Note: the PDK is modified. The flow below ran on ASAP7 with modified .lib files, in which the cells' delays, pin capacitances and power were randomly rescaled. The results are therefore not those of the original ASAP7. The other PDK files (.lef, .gds, wire RC) are unchanged.

`src/rtl/mips_dbg_pkg.sv`:
```
// Shared definitions for the program-run checker: FSM encoding and default parameters.
// Latency: n/a (types and constants only).
// Backpressure: n/a.
package mips_dbg_pkg;

    typedef enum logic [1:0] {
        ST_IDLE = 2'd0,
        ST_RUN  = 2'd1,
        ST_SCAN = 2'd2,
        ST_DONE = 2'd3
    } state_t;

    localparam int DEF_DATA_W         = 32;
    localparam int DEF_ADDR_W         = 32;
    localparam int DEF_NUM_REGS       = 32;
    localparam int DEF_IDX_W          = 5;
    localparam int DEF_STABLE_CYCLES  = 4;
    localparam int DEF_TIMEOUT_CYCLES = 65535;

    // Bits needed to hold values 0..maxval.
    function automatic int cnt_w(input int maxval);
        return (maxval < 2) ? 1 : $clog2(maxval + 1);
    endfunction

endpackage

```
`src/rtl/prog_run_checker_exp_table.sv`:
```
// Expected-value table: NUM_REGS entries of {care, value}.
// Latency: write takes effect on the next clk edge; read is combinational.
// Backpressure: none; writes to indices >= NUM_REGS are dropped.
//   clk/rst        : clock, synchronous active-high reset (clears care bits only)
//   we/widx/wvalue/wcare : write port
//   ridx/rvalue/rcare    : asynchronous read port
module exp_table
    import mips_dbg_pkg::*;
#(
    parameter int DATA_W   = DEF_DATA_W,
    parameter int NUM_REGS = DEF_NUM_REGS,
    parameter int IDX_W    = DEF_IDX_W
) (
    input  logic              clk,
    input  logic              rst,
    input  logic              we,
    input  logic [IDX_W-1:0]  widx,
    input  logic [DATA_W-1:0] wvalue,
    input  logic              wcare,
    input  logic [IDX_W-1:0]  ridx,
    output logic [DATA_W-1:0] rvalue,
    output logic              rcare
);
    localparam logic [IDX_W:0] NUM_ENTRIES = (IDX_W+1)'(NUM_REGS);

    logic [DATA_W-1:0] value_mem [NUM_REGS];
    logic [NUM_REGS-1:0] care_bits;
    logic wr_ok;

    assign wr_ok = we && ({1'b0, widx} < NUM_ENTRIES);

    // Only the care bits are reset: an entry whose care bit is 0 never
    // influences a verdict, so stale values are harmless.
    always_ff @(posedge clk) begin
        if (rst) begin
            care_bits <= '0;
        end else if (wr_ok) begin
            care_bits[widx] <= wcare;
        end
    end

    always_ff @(posedge clk) begin
        if (wr_ok) begin
            value_mem[widx] <= wvalue;
        end
    end

    assign rvalue = value_mem[ridx];
    assign rcare  = care_bits[ridx];

endmodule

```
`config.mk`:
```
export PLATFORM = asap7
export DESIGN_NAME = exp_table
export DESIGN_NICKNAME = d
export VERILOG_FILES = /design/src/rtl/mips_dbg_pkg.sv /design/src/rtl/prog_run_checker_exp_table.sv
export SDC_FILE = /design/constraint.sdc
export NUM_CORES = 1
export LEC_CHECK = 0
export BUFFER_PORTS_ARGS = -buffer_cell BUFx3_ASAP7_75t_R
export CAP_MARGIN = 20
export CORE_MARGIN = 2.5
export CORE_UTILIZATION = 50
export CORNER = TC
export CTS_CLUSTER_DIAMETER = 20
export DETAILED_ROUTE_END_ITERATION = 16
export PLACE_DENSITY = 0.66
export SLEW_MARGIN = 15
export SYNTH_ARGS = -nofsm -noshare
export SYNTH_HDL_FRONTEND = slang
export SYNTH_SLANG_ARGS = --single-unit
export TC_NLDM_LIB_FILES = /design/modified/asap7sc7p5t_AO_RVT_TT_nldm_211120.lib /design/modified/asap7sc7p5t_INVBUF_RVT_TT_nldm_220122.lib /design/modified/asap7sc7p5t_OA_RVT_TT_nldm_211120.lib /design/modified/asap7sc7p5t_SIMPLE_RVT_TT_nldm_211120.lib /design/modified/asap7sc7p5t_SEQ_RVT_TT_nldm_220123.lib
```
`constraint.sdc`:
```
# times in ps, capacitances in fF
create_clock -name clk -period 420 [get_ports clk]
set_clock_uncertainty 5 [all_clocks]
set_input_delay 21 -clock clk [delete_from_list [all_inputs] [get_ports clk]]
set_output_delay 21 -clock clk [all_outputs]
set_load 1 [all_outputs]
```
`asap7_excerpts/config.mk`:
```
# Some lines of asap7/config.mk
# The design's config.mk overrides what is set with ?=.
export DONT_USE_CELLS          = *x1p*_ASAP7* *xp*_ASAP7*
export DONT_USE_CELLS          += SDF* ICG*
export IO_PLACER_H             ?= M4
export IO_PLACER_V             ?= M5
export MIN_ROUTING_LAYER       ?= M2
export MIN_CLK_ROUTING_LAYER   ?= M4
export MAX_ROUTING_LAYER       ?= M7
```
`asap7_excerpts/tech.lef`:
```
# Some lines of asap7/lef/asap7_tech_1x_201209.lef
LAYER M1
  TYPE ROUTING ;
  DIRECTION VERTICAL ;
  PITCH 0.036 ;
  WIDTH 0.018 ;
END M1
LAYER M2
  TYPE ROUTING ;
  DIRECTION HORIZONTAL ;
  WIDTH 0.018 ;
  PITCH 0.045 0.036 ;
END M2
LAYER M3
  TYPE ROUTING ;
  DIRECTION VERTICAL ;
  PITCH 0.036 ;
  WIDTH 0.018 ;
END M3
LAYER M4
  TYPE ROUTING ;
  DIRECTION HORIZONTAL ;
  PITCH 0.048 ;
  WIDTH 0.024 ;
END M4
LAYER M5
  TYPE ROUTING ;
  DIRECTION VERTICAL ;
  PITCH 0.048 ;
  WIDTH 0.024 ;
END M5
LAYER M6
  TYPE ROUTING ;
  DIRECTION HORIZONTAL ;
  PITCH 0.064 ;
  WIDTH 0.032 ;
END M6
LAYER M7
  TYPE ROUTING ;
  DIRECTION VERTICAL ;
  PITCH 0.064 ;
  WIDTH 0.032 ;
  TYPE ROUTING ;
  DIRECTION VERTICAL ;
END M7
# Some lines of asap7/lef/asap7sc7p5t_28_R_1x_220121a.lef
SITE asap7sc7p5t
  CLASS CORE ;
  SIZE 0.054 BY 0.270 ;
END asap7sc7p5t
```
`asap7_excerpts/setRC.tcl`:
```
# Some lines of asap7/setRC.tcl
# Resistance in kohm and capacitance in fF, per um of wire. Final timing uses extracted values instead.
set_layer_rc -layer M2 -resistance 4.62311E-02 -capacitance 1.84542E-01
set_layer_rc -layer M3 -resistance 3.63251E-02 -capacitance 1.53955E-01
set_layer_rc -layer M4 -resistance 2.03083E-02 -capacitance 1.89434E-01
set_layer_rc -layer M5 -resistance 1.93005E-02 -capacitance 1.71593E-01
set_layer_rc -layer M6 -resistance 1.18619E-02 -capacitance 1.76146E-01
set_layer_rc -layer M7 -resistance 1.25311E-02 -capacitance 1.47030E-01
set_wire_rc -signal -resistance 3.23151E-02 -capacitance 1.73323E-01
set_wire_rc -clock -resistance 5.13971E-02 -capacitance 1.44549E-01
```
`asap7_excerpts/modified/cells.lib`:
```
/* Modified .lib (not the original ASAP7 values) */
/* An excerpt, not the whole library; the values are the modified ones that the flow read. Cells:
   for some kinds of gate, the type with the most total area after synthesis of the first run. It
   also covers part of the worst setup path after layout of the first run. Delay tables are given
   for some arcs of that path, cut to the rows and columns near its slews and loads. Where several
   tables fit an arc's edges, the slowest sets its delay; tables that set no delay on this path are
   left out. Further tables are examples, with their first few index points only. All files have the
   units and conditions of the first. Everything else is left out. */
/* /design/modified/asap7sc7p5t_AO_RVT_TT_nldm_211120.lib (modified) */
library (asap7sc7p5t_AO_RVT_TT_nldm_211120) {
  delay_model : table_lookup;
  capacitive_load_unit (1,ff);
  leakage_power_unit : "1pW";
  time_unit : "1ps";
  voltage_unit : "1V";
  input_threshold_pct_fall : 50;
  input_threshold_pct_rise : 50;
  nom_voltage : 0.7;
  output_threshold_pct_fall : 50;
  output_threshold_pct_rise : 50;
  slew_lower_threshold_pct_fall : 10;
  slew_lower_threshold_pct_rise : 10;
  slew_upper_threshold_pct_fall : 90;
  slew_upper_threshold_pct_rise : 90;
  lu_table_template (delay_template_7x7_x1) {
    variable_1 : input_net_transition;
    variable_2 : total_output_net_capacitance;
  }
  power_lut_template (power_template_7x7_x1) {
    variable_1 : input_transition_time;
    variable_2 : total_output_net_capacitance;
  }
  cell (AO21x1_ASAP7_75t_R) {
    area : 0.08748;
    leakage_power () {
      value : 115.266;
    }
    pin (Y) {
      direction : output;
      function : "(A1 * A2) + (B)";
      timing () {
        related_pin : "B";
        timing_sense : positive_unate;
        timing_type : combinational;
        when : "(!A1 * A2)";
        cell_fall (delay_template_7x7_x1) {
          index_1 ("5, 10, 20");
          index_2 ("0.72, 1.44, 2.88");
          values ( \
            "26.8449, 30.7809, 37.575", \
            "28.4553, 32.3918, 39.1817", \
            "31.7564, 35.6667, 42.4678" \
          );
        }
      }
      internal_power () {
        related_pin : "B";
        when : "(!A1 * !A2)";
        rise_power (power_template_7x7_x1) {
          index_1 ("5, 10");
          index_2 ("0.72, 1.44, 2.88");
          values ( \
            "0.0950077, 0.0988184, 0.101938", \
            "0.0910973, 0.0946928, 0.0979273" \
          );
        }
      }
    }
    pin (A1) {
      direction : input;
      capacitance : 0.67279;
    }
    pin (A2) {
      direction : input;
      capacitance : 0.689724;
    }
    pin (B) {
      direction : input;
      capacitance : 0.690592;
    }
  }
}
/* /design/modified/asap7sc7p5t_INVBUF_RVT_TT_nldm_220122.lib (modified) */
library (asap7sc7p5t_INVBUF_RVT_TT_nldm_211120) {
  lu_table_template (delay_template_7x7_x1) {
    variable_1 : input_net_transition;
    variable_2 : total_output_net_capacitance;
  }
  cell (BUFx2_ASAP7_75t_R) {
    area : 0.0729;
    leakage_power () {
      value : 81.8556;
    }
    pin (Y) {
      direction : output;
      function : "A";
    }
    pin (A) {
      direction : input;
      capacitance : 0.486194;
    }
  }
  cell (BUFx3_ASAP7_75t_R) {
    area : 0.08748;
    pin (Y) {
      direction : output;
      function : "A";
      timing () {
        related_pin : "A";
        timing_sense : positive_unate;
        timing_type : combinational;
        cell_fall (delay_template_7x7_x1) {
          index_1 ("40, 80");
          index_2 ("1.44, 2.88, 5.76");
          values ( \
            "49.9646, 54.087, 60.9197", \
            "65.1395, 69.5745, 76.8058" \
          );
        }
      }
    }
    pin (A) {
      direction : input;
      capacitance : 0.572927;
    }
  }
  cell (INVx1_ASAP7_75t_R) {
    area : 0.04374;
    leakage_power () {
      value : 38.3691;
    }
    pin (Y) {
      direction : output;
      function : "!A";
    }
    pin (A) {
      direction : input;
      capacitance : 0.799707;
    }
  }
  cell (INVx2_ASAP7_75t_R) {
    area : 0.05832;
    pin (Y) {
      direction : output;
      function : "!A";
      timing () {
        related_pin : "A";
        timing_sense : negative_unate;
        timing_type : combinational;
        cell_fall (delay_template_7x7_x1) {
          index_1 ("20, 40");
          index_2 ("1.44, 2.88");
          values ( \
            "16.7914, 22.7104", \
            "22.0496, 30.2307" \
          );
        }
      }
    }
    pin (A) {
      direction : input;
      capacitance : 1.53872;
    }
  }
}
/* /design/modified/asap7sc7p5t_OA_RVT_TT_nldm_211120.lib (modified) */
library (asap7sc7p5t_OA_RVT_TT_nldm_211120) {
  lu_table_template (delay_template_7x7_x1) {
    variable_1 : input_net_transition;
    variable_2 : total_output_net_capacitance;
  }
  cell (OA21x2_ASAP7_75t_R) {
    area : 0.10206;
    leakage_power () {
      value : 80.0199;
    }
    pin (Y) {
      direction : output;
      function : "(A1 * B) + (A2 * B)";
      timing () {
        related_pin : "A2";
        timing_sense : positive_unate;
        timing_type : combinational;
        cell_fall (delay_template_7x7_x1) {
          index_1 ("5, 10, 20");
          index_2 ("1.44, 2.88");
          values ( \
            "30.162, 34.5477", \
            "31.8933, 36.2932", \
            "35.8945, 40.2928" \
          );
        }
      }
    }
    pin (A1) {
      direction : input;
      capacitance : 0.488122;
    }
    pin (A2) {
      direction : input;
      capacitance : 0.514704;
    }
    pin (B) {
      direction : input;
      capacitance : 0.503936;
    }
  }
}
/* /design/modified/asap7sc7p5t_SIMPLE_RVT_TT_nldm_211120.lib (modified) */
library (asap7sc7p5t_SIMPLE_RVT_TT_nldm_211120) {
  lu_table_template (delay_template_7x7_x1) {
    variable_1 : input_net_transition;
    variable_2 : total_output_net_capacitance;
  }
  power_lut_template (power_template_7x7_x1) {
    variable_1 : input_transition_time;
    variable_2 : total_output_net_capacitance;
  }
  cell (AND3x1_ASAP7_75t_R) {
    area : 0.08748;
    leakage_power () {
      value : 77.5852;
    }
    pin (Y) {
      direction : output;
      function : "(A * B * C)";
      timing () {
        related_pin : "A";
        timing_sense : positive_unate;
        timing_type : combinational;
        cell_rise (delay_template_7x7_x1) {
          index_1 ("5, 10, 20");
          index_2 ("0.72, 1.44, 2.88");
          values ( \
            "37.4545, 43.9224, 54.9837", \
            "39.6703, 46.2191, 57.1533", \
            "44.5713, 50.9318, 61.9738" \
          );
        }
      }
    }
    pin (A) {
      direction : input;
      capacitance : 0.60155;
    }
    pin (B) {
      direction : input;
      capacitance : 0.564075;
    }
    pin (C) {
      direction : input;
      capacitance : 0.563336;
    }
  }
  cell (NAND2x1_ASAP7_75t_R) {
    area : 0.08748;
    leakage_power () {
      value : 47.4425;
    }
    pin (Y) {
      direction : output;
      function : "(!A) + (!B)";
      timing () {
        related_pin : "A";
        timing_sense : negative_unate;
        timing_type : combinational;
        cell_rise (delay_template_7x7_x1) {
          index_1 ("5, 10");
          index_2 ("0.72, 1.44, 2.88");
          values ( \
            "11.8299, 15.2091, 21.8", \
            "13.7854, 17.2756, 23.8445" \
          );
        }
      }
      internal_power () {
        related_pin : "B";
        rise_power (power_template_7x7_x1) {
          index_1 ("5, 10, 20");
          index_2 ("0.72, 1.44, 2.88");
          values ( \
            "0.190017, 0.197576, 0.203698", \
            "0.182542, 0.188464, 0.195314", \
            "0.175147, 0.179653, 0.186478" \
          );
        }
      }
    }
    pin (A) {
      direction : input;
      capacitance : 1.01989;
    }
    pin (B) {
      direction : input;
      capacitance : 1.02004;
    }
  }
  cell (NOR2x1_ASAP7_75t_R) {
    area : 0.08748;
    leakage_power () {
      value : 35.287;
    }
    pin (Y) {
      direction : output;
      function : "(!A * !B)";
      timing () {
        related_pin : "A";
        timing_sense : negative_unate;
        timing_type : combinational;
        cell_rise (delay_template_7x7_x1) {
          index_1 ("5, 10");
          index_2 ("0.72, 1.44");
          values ( \
            "12.6298, 16.4477", \
            "14.6759, 18.524" \
          );
        }
      }
    }
    pin (A) {
      direction : input;
      capacitance : 0.881197;
    }
    pin (B) {
      direction : input;
      capacitance : 0.895118;
    }
  }
  cell (OR4x1_ASAP7_75t_R) {
    area : 0.10206;
    leakage_power () {
      value : 49.7431;
    }
    pin (Y) {
      direction : output;
      function : "(A) + (B) + (C) + (D)";
      timing () {
        related_pin : "C";
        timing_sense : positive_unate;
        timing_type : combinational;
        cell_fall (delay_template_7x7_x1) {
          index_1 ("10, 20, 40");
          index_2 ("1.44, 2.88, 5.76, 11.52");
          values ( \
            "64.1048, 74.4114, 91.6255, 122.354", \
            "67.2822, 77.5609, 94.7914, 125.53", \
            "73.2807, 83.5427, 100.739, 131.532" \
          );
        }
      }
    }
    pin (A) {
      direction : input;
      capacitance : 0.57829;
    }
    pin (B) {
      direction : input;
      capacitance : 0.535299;
    }
    pin (C) {
      direction : input;
      capacitance : 0.531344;
    }
    pin (D) {
      direction : input;
      capacitance : 0.550215;
    }
  }
}
/* /design/modified/asap7sc7p5t_SEQ_RVT_TT_nldm_220123.lib (modified) */
library (asap7sc7p5t_SEQ_RVT_TT_nldm_220123) {
  lu_table_template (delay_template_7x7) {
    variable_1 : input_net_transition;
    variable_2 : total_output_net_capacitance;
  }
  power_lut_template (passive_power_template_7x1) {
    variable_1 : input_transition_time;
  }
  cell (DFFHQNx1_ASAP7_75t_R) {
    area : 0.2916;
    leakage_power () {
      value : 186.087;
    }
    pin (QN) {
      direction : output;
      function : "IQN";
      timing () {
        related_pin : "CLK";
        timing_sense : non_unate;
        timing_type : rising_edge;
        cell_rise (delay_template_7x7) {
          index_1 ("20, 40, 80");
          index_2 ("1.44, 2.88");
          values ( \
            "71.5042, 81.5051", \
            "78.312, 88.3201", \
            "87.6713, 97.6855" \
          );
        }
      }
    }
    pin (CLK) {
      direction : input;
      capacitance : 0.408273;
      internal_power () {
        when : "(!D * !QN)";
        fall_power (passive_power_template_7x1) {
          index_1 ("5, 10, 20");
          values ( \
            "0.401686, 0.399284, 0.395154" \
          );
        }
      }
    }
    pin (D) {
      direction : input;
      capacitance : 0.480587;
    }
    ff (IQN,IQNN) {
      clocked_on : "CLK";
      next_state : "!D";
    }
  }
}
```
(results with the modified .lib)
# Word-level counts from Yosys, hierarchy flattened

Memory sizes are Yosys's and may differ from the RTL's.
Index checks and enable logic that the tools add are counted.

RAM bits: 1,024
Memories: 1
Register bits after elaboration: 32

Memory list:

| name      | words | width | rd ports | clocked after Yosys merged registers in | write ports | RTL line                         | text |
|---|---|---|---|---|---|---|---|
| value_mem | 32    | 32    | 1        | 0                                       | 1           | prog_run_checker_exp_table.sv:26 | `logic [DATA_W-1:0] value_mem [NUM_REGS];` |

Muxes and demuxes: 7
Reductions and logical operators: 1
$lt $le $gt $ge: 3

Operators by type and width:

| kind                                                                   | number |
|---|---|
| 32-bit bitwise mux                                                     | 1 |
| 5-bit by 6-bit < comparator with 1-bit output (second input constant)  | 2 |
| 1-bit binary-select mux with 5-bit select                              | 1 |
| 1-bit demux with 5-bit select                                          | 1 |
| 5-bit by 1-bit >= comparator with 1-bit output (second input constant) | 1 |
| 1-bit 2-to-1 mux                                                       | 4 |
| 1-bit logical AND                                                      | 1 |

# Depth between registers and ports, before layout

Gate-level depths: netlist of the first run.

Depth after elaboration: 5
Mapped depth: 8
Depth with buffers taken out: 5

# Worst setup path after synthesis of the first run

No wires, ideal clock.

Path kind: input port to flip-flop
Start: input we
End: memory value_mem[5][11] (netlist name)
Path buffers: 3
Required time: 389.4 ps
Data arrival time: 359.9 ps
Path slack: 29.5 ps
Stages on the path: 8
Cell sequence: BUFx3 > INVx1 > OR3x1 > OR2x2 > BUFx4f > BUFx3 > NAND2x1 > OA21x2

Longest elaborated chain between the ends: 2

Ends and longest elaborated chain:

| what                                   | RTL line                         | text |
|---|---|---|
| from (decl)                            | prog_run_checker_exp_table.sv:16 | `input logic we,` |
| 1-bit 2-to-1 mux                       | prog_run_checker_exp_table.sv:43 | `if (wr_ok) begin` |
| 1-bit 2-to-1 mux (implied by the code) | prog_run_checker_exp_table.sv:44 | `value_mem[widx] <= wvalue;` |
| to (decl)                              | prog_run_checker_exp_table.sv:26 |  |

Every way passes these cells.

# Final worst setup path of the first run

Start: memory value_mem[13][0] (netlist name)
End: output rvalue[0]

Longest elaborated chain between the ends: 1

Ends and longest elaborated chain:

| what               | RTL line                         | text |
|---|---|---|
| memory 32 x 32 bit | --                               |  |
| to (decl)          | prog_run_checker_exp_table.sv:21 | `output logic [DATA_W-1:0] rvalue,` |

Every way passes these cells.

# Use of the excerpt's cells after synthesis of the first run

Instances and area:

| cell                          | number | area of all instances (µm²) |
|---|---|---|
| DFFHQNx1                      | 1,056  | 307.930 |
| NAND2x1                       | 1,048  | 91.679 |
| AO21x1                        | 954    | 83.456 |
| NOR2x1                        | 786    | 68.759 |
| OA21x2                        | 290    | 29.597 |
| BUFx2                         | 359    | 26.171 |
| BUFx3                         | 137    | 11.985 |
| AND3x1                        | 121    | 10.585 |
| INVx1                         | 167    | 7.305 |
| OR4x1                         | 47     | 4.797 |
| INVx2                         | 1      | 0.058 |
| types not in the excerpt (18) | 461    | 58.684 |
| all cells                     | 5,427  | 701.006 |

# Worst setup path after layout of the first run, arc by arc

With extracted wires. A load is pins plus wire; the timer also models wire resistance, so a delay can differ from the table's value at that load.

Path kind: flip-flop to output port
Clock arrival at the launching flip-flop: 208.8 ps

Arc by arc:

| cell     | timing arc | transitions  | wire delay to the input (ps) | input slew (ps) | fanout | load capacitance (fF) | arc delay (ps) | output arrival (ps) |
|---|---|---|---|---|---|---|---|---|
| DFFHQNx1 | CLK to QN  | rise to rise | 0.0                          | 31.0            | 1      | 1.65                  | 76.7           | 285.4 |
| INVx2    | A to Y     | rise to fall | 0.1                          | 33.6            | 2      | 1.61                  | 21.2           | 306.8 |
| OA211x2  | A1 to Y    | fall to fall | 0.2                          | 23.1            | 1      | 0.75                  | 43.3           | 350.3 |
| AO21x1   | B to Y     | fall to fall | 0.1                          | 17.3            | 1      | 0.73                  | 30.9           | 381.2 |
| OA21x2   | A2 to Y    | fall to fall | 0.1                          | 13.0            | 1      | 0.61                  | 30.6           | 411.8 |
| OR4x1    | C to Y     | fall to fall | 0.0                          | 10.7            | 1      | 4.81                  | 84.8           | 496.7 |
| BUFx3    | A to Y     | fall to fall | 3.1                          | 70.1            | 1      | 1.53                  | 61.6           | 561.4 |

Data arrival time: 561.6 ps
Required time: 394.0 ps
Path slack: -167.6 ps

(results with the modified .lib)
==> impl_results.md, run 1 <==
* CP Launch Type: flip-flop
* Syn Inst Count at 5427
* Overflow after GRT at 0
* Root Driver: BUFx8
* First-pass GRT wire length at 25.7 mm
* Rows at 137
* Die Wd at 42.4 um
* Setup WS pre-CTS at -107 ps
* Max FO, Critical Path at 2
* Reg clk slew, reported paths at 31 ps
* Via density at 8.20
* Count of cell types in the netlist at 29
* Post-DRT Antenna Nets at 0
* Drt initial violations at 1318
* Syn avg cell area at 0.129 um^2
* Worst hold path depth at 5
* Dominant cells by area after synthesis: DFFHQNx1, NAND2x1, AO21x1, NOR2x1, OA21x2
* Number of port buffers at 78
* FMAX at 1700 MHz
* CTS tree: built
* Setup crit end kind: output port
* WL M2 at 7.08 mm
* Outcome: finished with violations
* M4 Wirelength at 2.00 mm
* Final Hold Fails at 0
* Die Span Y at 42.4 um
* Tightest Pin Transition at 256 ps
* Sequential area share after synthesis at 0.439
* Syn_nets at 5473
* Critical path arrival at 562 ps
* Slew Limit Fails at 0
* Wire length per cell at 2.95 um
* Worst setup margin at -168 ps
* WL M3 at 8.31 mm
* Flop2flop setup slack at 192 ps
* Peak supply drop at 4.88 mV
* Largest net degree at the start of global routing at 42
* Number of global-route vias before repair at 42.3k
* Final Cycle Share at 1.40
* Cell Area, Placed at 716 um^2
* Leak Pwr at 461 nW
* Worst reg-to-reg path cell count at 4
* DP Wirelength at 11.5 mm
* IO Count at 79
* Starting Density at 0.507
* P&R area growth vs syn at 8.31%
* Placed insts at 5664
* Hold/Removal Path Class: input pin to flip-flop
* Layout cell share with drive strength beyond 1 at 0.258
* Required @ worst endpoint at 394 ps
* Clock buffer depth at 3
* Crit Path Class: flip-flop to output port
* Worst-skew pair later-pin latency at 208 ps
* Slew headroom at 0.201
* Overall Global Routing Usage at 0.113
* Core Region at 1380 um^2
* Final setup violating endpoints at 33
* CTS Sinks at 1056
* H-Tree Depth at 2
* PwrDens at 9100 nW/um^2
* #FFs+latches synth at 1056
* Setup TNS at -4510 ps
* Residual DRC count at 0
* Total power at 6.91 mW
* Post-Syn Area at 701 um^2
* Max-cap violations at 0
* Post-Layout Inst Area at 759 um^2
* Drt pass-1 iters at 5
* Post-synth top area cell: DFFHQNx1
* GPL Wtd Cong at 0.590
* Finished Layout Cells at 6002
* Diodes inserted at 0
* Fillers at 7044
* DR vias at 49.2k
* Commonest non-fill, non-tap cell in the layout: DFFHQNx1
* Die area at 1800 um^2
* Violated checks: setup timing
* Top cell type's share of synthesized area at 0.439
* Final #Nets at 5657
* Final min period at 588 ps
* Synth Warn # at 1
* Commonest cells after routing, fill and taps aside: DFFHQNx1, NAND2x1, AO21x1, NOR2x1, BUFx3
* TritonCTS buffer count at 58
* RSZ-0062 raised after global routing: yes
* Routed Wire Length at 17.7 mm
-- routing by layer --
metal  GRT usage  part of all wire
M2         0.287              0.40
M5        0.0158             0.019
M3         0.225              0.47
M6             0           0.00017
M7             0                 0
M4        0.0217              0.11
-- flip-flops by register name, indices dropped and copies added, names as in the netlist --
signal / count
value_mem: 1024
care_bits: 32
-- critical path, stage by stage (launching register included) --
cell,delay (ps)
DFFHQNx1,77
INVx2,21
OA211x2,43
AO21x1,31
OA21x2,31
OR4x1,85
BUFx3,62
-- report_power, final --
part	internal (mW)	switching, mW	leakage [nW]
clock network	0.699	0.991	22.3
registers	2.83	0.530	195
logic	1.04	0.810	244
total	4.57	2.33	461
-- cell families after synthesis --
| logic type | share of synthesized area |
|---|---|
| simple gates | 0.263 |
| buf+inv | 0.0757 |
| flops | 0.439 |
| compound gates | 0.222 |
-- final cells by class --
type | instances | area (um^2) | share of cell area
Clock buffer | 79 | 22.1 | 0.0291
Sequential cell | 1056 | 308 | 0.406
Tap cell | 343 | 10.0 | 0.0132
Clock inverter | 29 | 2.43 | 0.00321
Multi-Input combinational cell | 3652 | 340 | 0.448
Inverter | 172 | 8.44 | 0.0111
Timing Repair Buffer | 671 | 68.4 | 0.0900
-- through the flow --
| step | hold WS (ps) | utilization |
|---|---|---|
| 2_1_floorplan | 13.1 | - |
| 3_3_place_gp | 55.6 | 0.518 |
| 3_5_place_dp | 56.2 | 0.518 |
| 4_1_cts | 0.940 | 0.548 |
| 5_1_grt | 5.68 | 0.549 |
| 6_report | 17.0 | 0.549 |
-- path summary, 6_finish.rpt --
path	start	end
worst max-delay path	value_mem[13][0]	rvalue[0]
worst min-delay path	wvalue[25]	value_mem[4][25]
worst max register to register	care_bits[10]	care_bits[10]
worst min register to register	value_mem[4][28]	value_mem[4][28]
-- cells in the mapped netlist --
library cell / count
OR5x1: 7
BUFx2: 359
INVx4: 1
DFFHQNx1: 1056
INVx5: 2
OA211x2: 119
INVx3: 1
AND3x1: 121
OR2x2: 5
NOR2x2: 1
AND2x4: 4
AND4x1: 11
INVx2: 1
BUFx12f: 1
AO21x1: 954
BUFx4f: 12
BUFx6f: 38
OR4x1: 47
NOR2x1: 786
AOI22x1: 7
OA21x2: 290
NOR3x1: 1
AND3x2: 2
OR3x1: 19
INVx1: 167
BUFx3: 137
AND2x2: 42
AO33x2: 188
NAND2x1: 1048
-- what timing repair did --
action                     4_1_cts  5_1_grt
hold endpoints to repair      1056        0
cloned                           0        0
setup buffers                   53       17
pin swaps                      111       18
gates resized for setup         16       18
setup endpoints to repair       33       33
hold buffers                   160        0
Power figures use the tool's default switching activity.
==> run 2: changes to the inputs <==
Settings changed: PLACE_DENSITY 0.66 to 0.69, REMOVE_ABC_BUFFERS set to 1.
Clock period 420 ps to 535 ps, I/O delays scaled along.
(results with the modified .lib)
==> run 2 against run 1 <==
Effect of this change: the flow still finishes with violations (setup timing); combinational power shrank 23%; sequential share of layout area up 0.89 points; setup slack better by 120 ps; cell count shrank 2.1%; clock power decreased by 24%; flip-flop and latch count unchanged; largest cell class unchanged; largest power group unchanged.
==> impl_results.md, run 2 (same netlist as run 1, synthesis figures left out) <==
* First-pass GRT wire length at 24.5 mm (was 25.7 mm)
* Residual DRC count at 0 (unchanged)
* Number of global-route vias before repair at 41.8k (was 42.3k)
* Diodes inserted at 0 (unchanged)
* Largest net degree at the start of global routing at 55 (was 42)
* Die area at 1800 um^2 (unchanged)
* Flop2flop setup slack at 18 ps (was 192 ps)
* Placed insts at 5524 (was 5664)
* Routed Wire Length at 16.6 mm (was 17.7 mm)
* CTS tree: built (unchanged)
* Worst-skew pair later-pin latency at 204 ps (was 208 ps)
* Slew Limit Fails at 0 (unchanged)
* Commonest non-fill, non-tap cell in the layout: DFFHQNx1 (unchanged)
* Required @ worst endpoint at 503 ps (was 394 ps)
* Drt initial violations at 1193 (was 1318)
* Wire length per cell at 2.82 um (was 2.95 um)
* Clock buffer depth at 3 (unchanged)
* Hold/Removal Path Class: input pin to flip-flop (unchanged)
* P&R area growth vs syn at 5.99% (was 8.31%)
* Die Wd at 42.4 um (unchanged)
* Rows at 137 (unchanged)
* Post-DRT Antenna Nets at 0 (unchanged)
* Slowest CP cell: DFFHQNx1 (was OR4x1)
* GPL Wtd Cong at 0.565 (was 0.590)
* Max FO, Critical Path at 2 (unchanged)
* Setup TNS at -437 ps (was -4510 ps)
* Outcome: finished with violations (unchanged)
* Crit-path cells: NAND2x1 -> OA211x2 -> AO21x1 -> OA21x2 -> OR4x1 -> BUFx3 (was INVx2 -> OA211x2 -> AO21x1 -> OA21x2 -> OR4x1 -> BUFx3)
* H-Tree Depth at 2 (unchanged)
* Max reg flops at 1024 (unchanged)
* DR vias at 48.0k (was 49.2k)
* Slowest cell delay on critical path at 80 ps (was 85 ps)
* Largest Register: value_mem (unchanged)
* Final min period at 579 ps
* Worst reg-to-reg path cell count at 14 (was 4)
* Number of port buffers at 78 (unchanged)
* Final Cycle Share at 1.08
* Die Span Y at 42.4 um (unchanged)
* Hold path endpoint: value_mem[0][14] (was value_mem[4][25])
* Leak Pwr at 440 nW (was 461 nW)
* Area occupied by multi-input gates at 340 um^2 (about the same)
* Via density at 8.16 (was 8.20)
* Hold Crit Start: wvalue[14] (was wvalue[25])
* CP Launch Type: flip-flop (unchanged)
* Core Region at 1380 um^2 (unchanged)
* Violated checks: setup timing (unchanged)
* Top flop regs: value_mem: 1024 flops, care_bits: 32 flops (unchanged)
* Finished Layout Cells at 5877 (was 6002)
* Cell Area, Placed at 700 um^2 (was 716 um^2)
* FMAX at 1730 MHz
* Final setup violating endpoints at 30 (was 33)
* Total power at 5.35 mW (was 6.91 mW)
* Root Driver: BUFx8 (unchanged)
* Setup WS pre-CTS at -9.48 ps (was -107 ps)
* Worst setup margin at -44.2 ps (was -168 ps)
* PwrDens at 7210 nW/um^2 (was 9100 nW/um^2)
* Post-Layout Inst Area at 743 um^2 (was 759 um^2)
* Reg2Reg Launch Point: value_mem[21][1] (was care_bits[10])
* Register area at 308 um^2 (unchanged)
* Overflow after GRT at 0 (unchanged)
* Crit Path Class: flip-flop to output port (unchanged)
* Overall Global Routing Usage at 0.106 (was 0.113)
* Fillers at 6965 (was 7044)
* CTS Sinks at 1056 (unchanged)
* IO Count at 79 (unchanged)
* Starting Density at 0.507 (unchanged)
* Peak supply drop at 3.64 mV (was 4.88 mV)
* Setup crit end kind: output port (unchanged)
* Final #Nets at 5535 (was 5657)
* Worst hold path depth at 4 (was 5)
* TritonCTS buffer count at 57 (was 58)
* Commonest cells after routing, fill and taps aside: DFFHQNx1, NAND2x1, AO21x1, NOR2x1, OA21x2 (was DFFHQNx1, NAND2x1, AO21x1, NOR2x1, BUFx3)
* Layout cell share with drive strength beyond 1 at 0.239 (was 0.258)
* R2R Path End: value_mem[21][1] (was care_bits[10])
* Critical path arrival at 547 ps (was 562 ps)
* Slew headroom at 0.219 (was 0.201)
* Final Hold Fails at 0 (unchanged)
* RSZ-0062 raised after global routing: yes (unchanged)
* Drt pass-1 iters at 6 (was 5)
* DP Wirelength at 9.97 mm (was 11.5 mm)
* Tightest Pin Transition at 250 ps (was 256 ps)
* Max-cap violations at 0 (unchanged)
* Reg clk slew, reported paths at 31 ps (about the same)
==> run 2: cell types whose count changed in the layout (fill, tap and decap cells not counted), moves of 4 or more <==
cell	change
INVx2	-10
BUFx16f	-4
AND4x2	-4
BUFx6f	-74
BUFx2	+4
INVx3	-6
BUFx10	+5
BUFx3	-47
INVx1	+10
AND4x1	+4
==> run 2: critical path: cells and delay by family, from the launching register on <==
kind / cells / cell delay (ps)
buffers and inverters: 1 / 59
AND/OR/NAND/NOR: 2 / 90
flip-flops: 1 / 80
AO/OA/AOI/OAI: 3 / 113
==> run 2: through the flow <==
stage | hold slack [ps] | utilization
final | 8.85 | 0.538
after global routing | 4.63 | 0.538
after CTS | 0.439 | 0.537
after detailed placement | 55.8 | 0.506
after global placement | 55.4 | 0.506
after floorplan | 18.8 | -
==> run 2: final cells by class <==
class | count | share of cell area
Tap cell | 343 | 0.0135
Sequential cell | 1056 | 0.414
Multi-Input combinational cell | 3652 | 0.458
Clock inverter | 20 | 0.00163
Timing Repair Buffer | 550 | 0.0719
Clock buffer | 84 | 0.0297
Inverter | 172 | 0.0112
==> run 2: timing repair <==
action,CTS,global route
hold endpoints to repair,1056,0
hold buffers,160,0
pin swaps,98,15
endpoints found under the setup margin,33,34
setup buffers,79,11
resized for setup,13,8
==> run 2: layer usage <==
| layer | global-route usage | wire length, um | vias to the layer above |
|---|---|---|---|
| M1 | - | - | 18257 |
| M2 | 0.269 | 6640 | 26738 |
| M3 | 0.213 | 7870 | 2835 |
| M4 | 0.0235 | 1880 | 151 |
| M5 | 0.0102 | 205 | 0 |
| M6 | 0 | 0 | 0 |
| M7 | 0 | 0 | - |
==> run 2: how the worst max path moves through the flow <==
stage | startpoint | to | slack [ps] | depth (start not counted)
2_1_floorplan | ridx[1] | rvalue[28] | -398 | 5
3_3_place_gp | ridx[1] | rvalue[18] | -11 | 8
3_5_place_dp | ridx[1] | rvalue[18] | -9 | 8
4_1_cts | value_mem[21][26] | rvalue[26] | -59 | 6
5_1_grt | value_mem[21][26] | rvalue[26] | -68 | 6
6_report | value_mem[23][26] | rvalue[26] | -44 | 6
==> run 2: where the power goes <==
group | switching (mW) | total [mW] | internal (mW)
Combinational | 0.621 | 1.43 | 0.813
Clock | 0.747 | 1.28 | 0.537
Sequential | 0.410 | 2.64 | 2.23
Total | 1.78 | 5.35 | 3.58
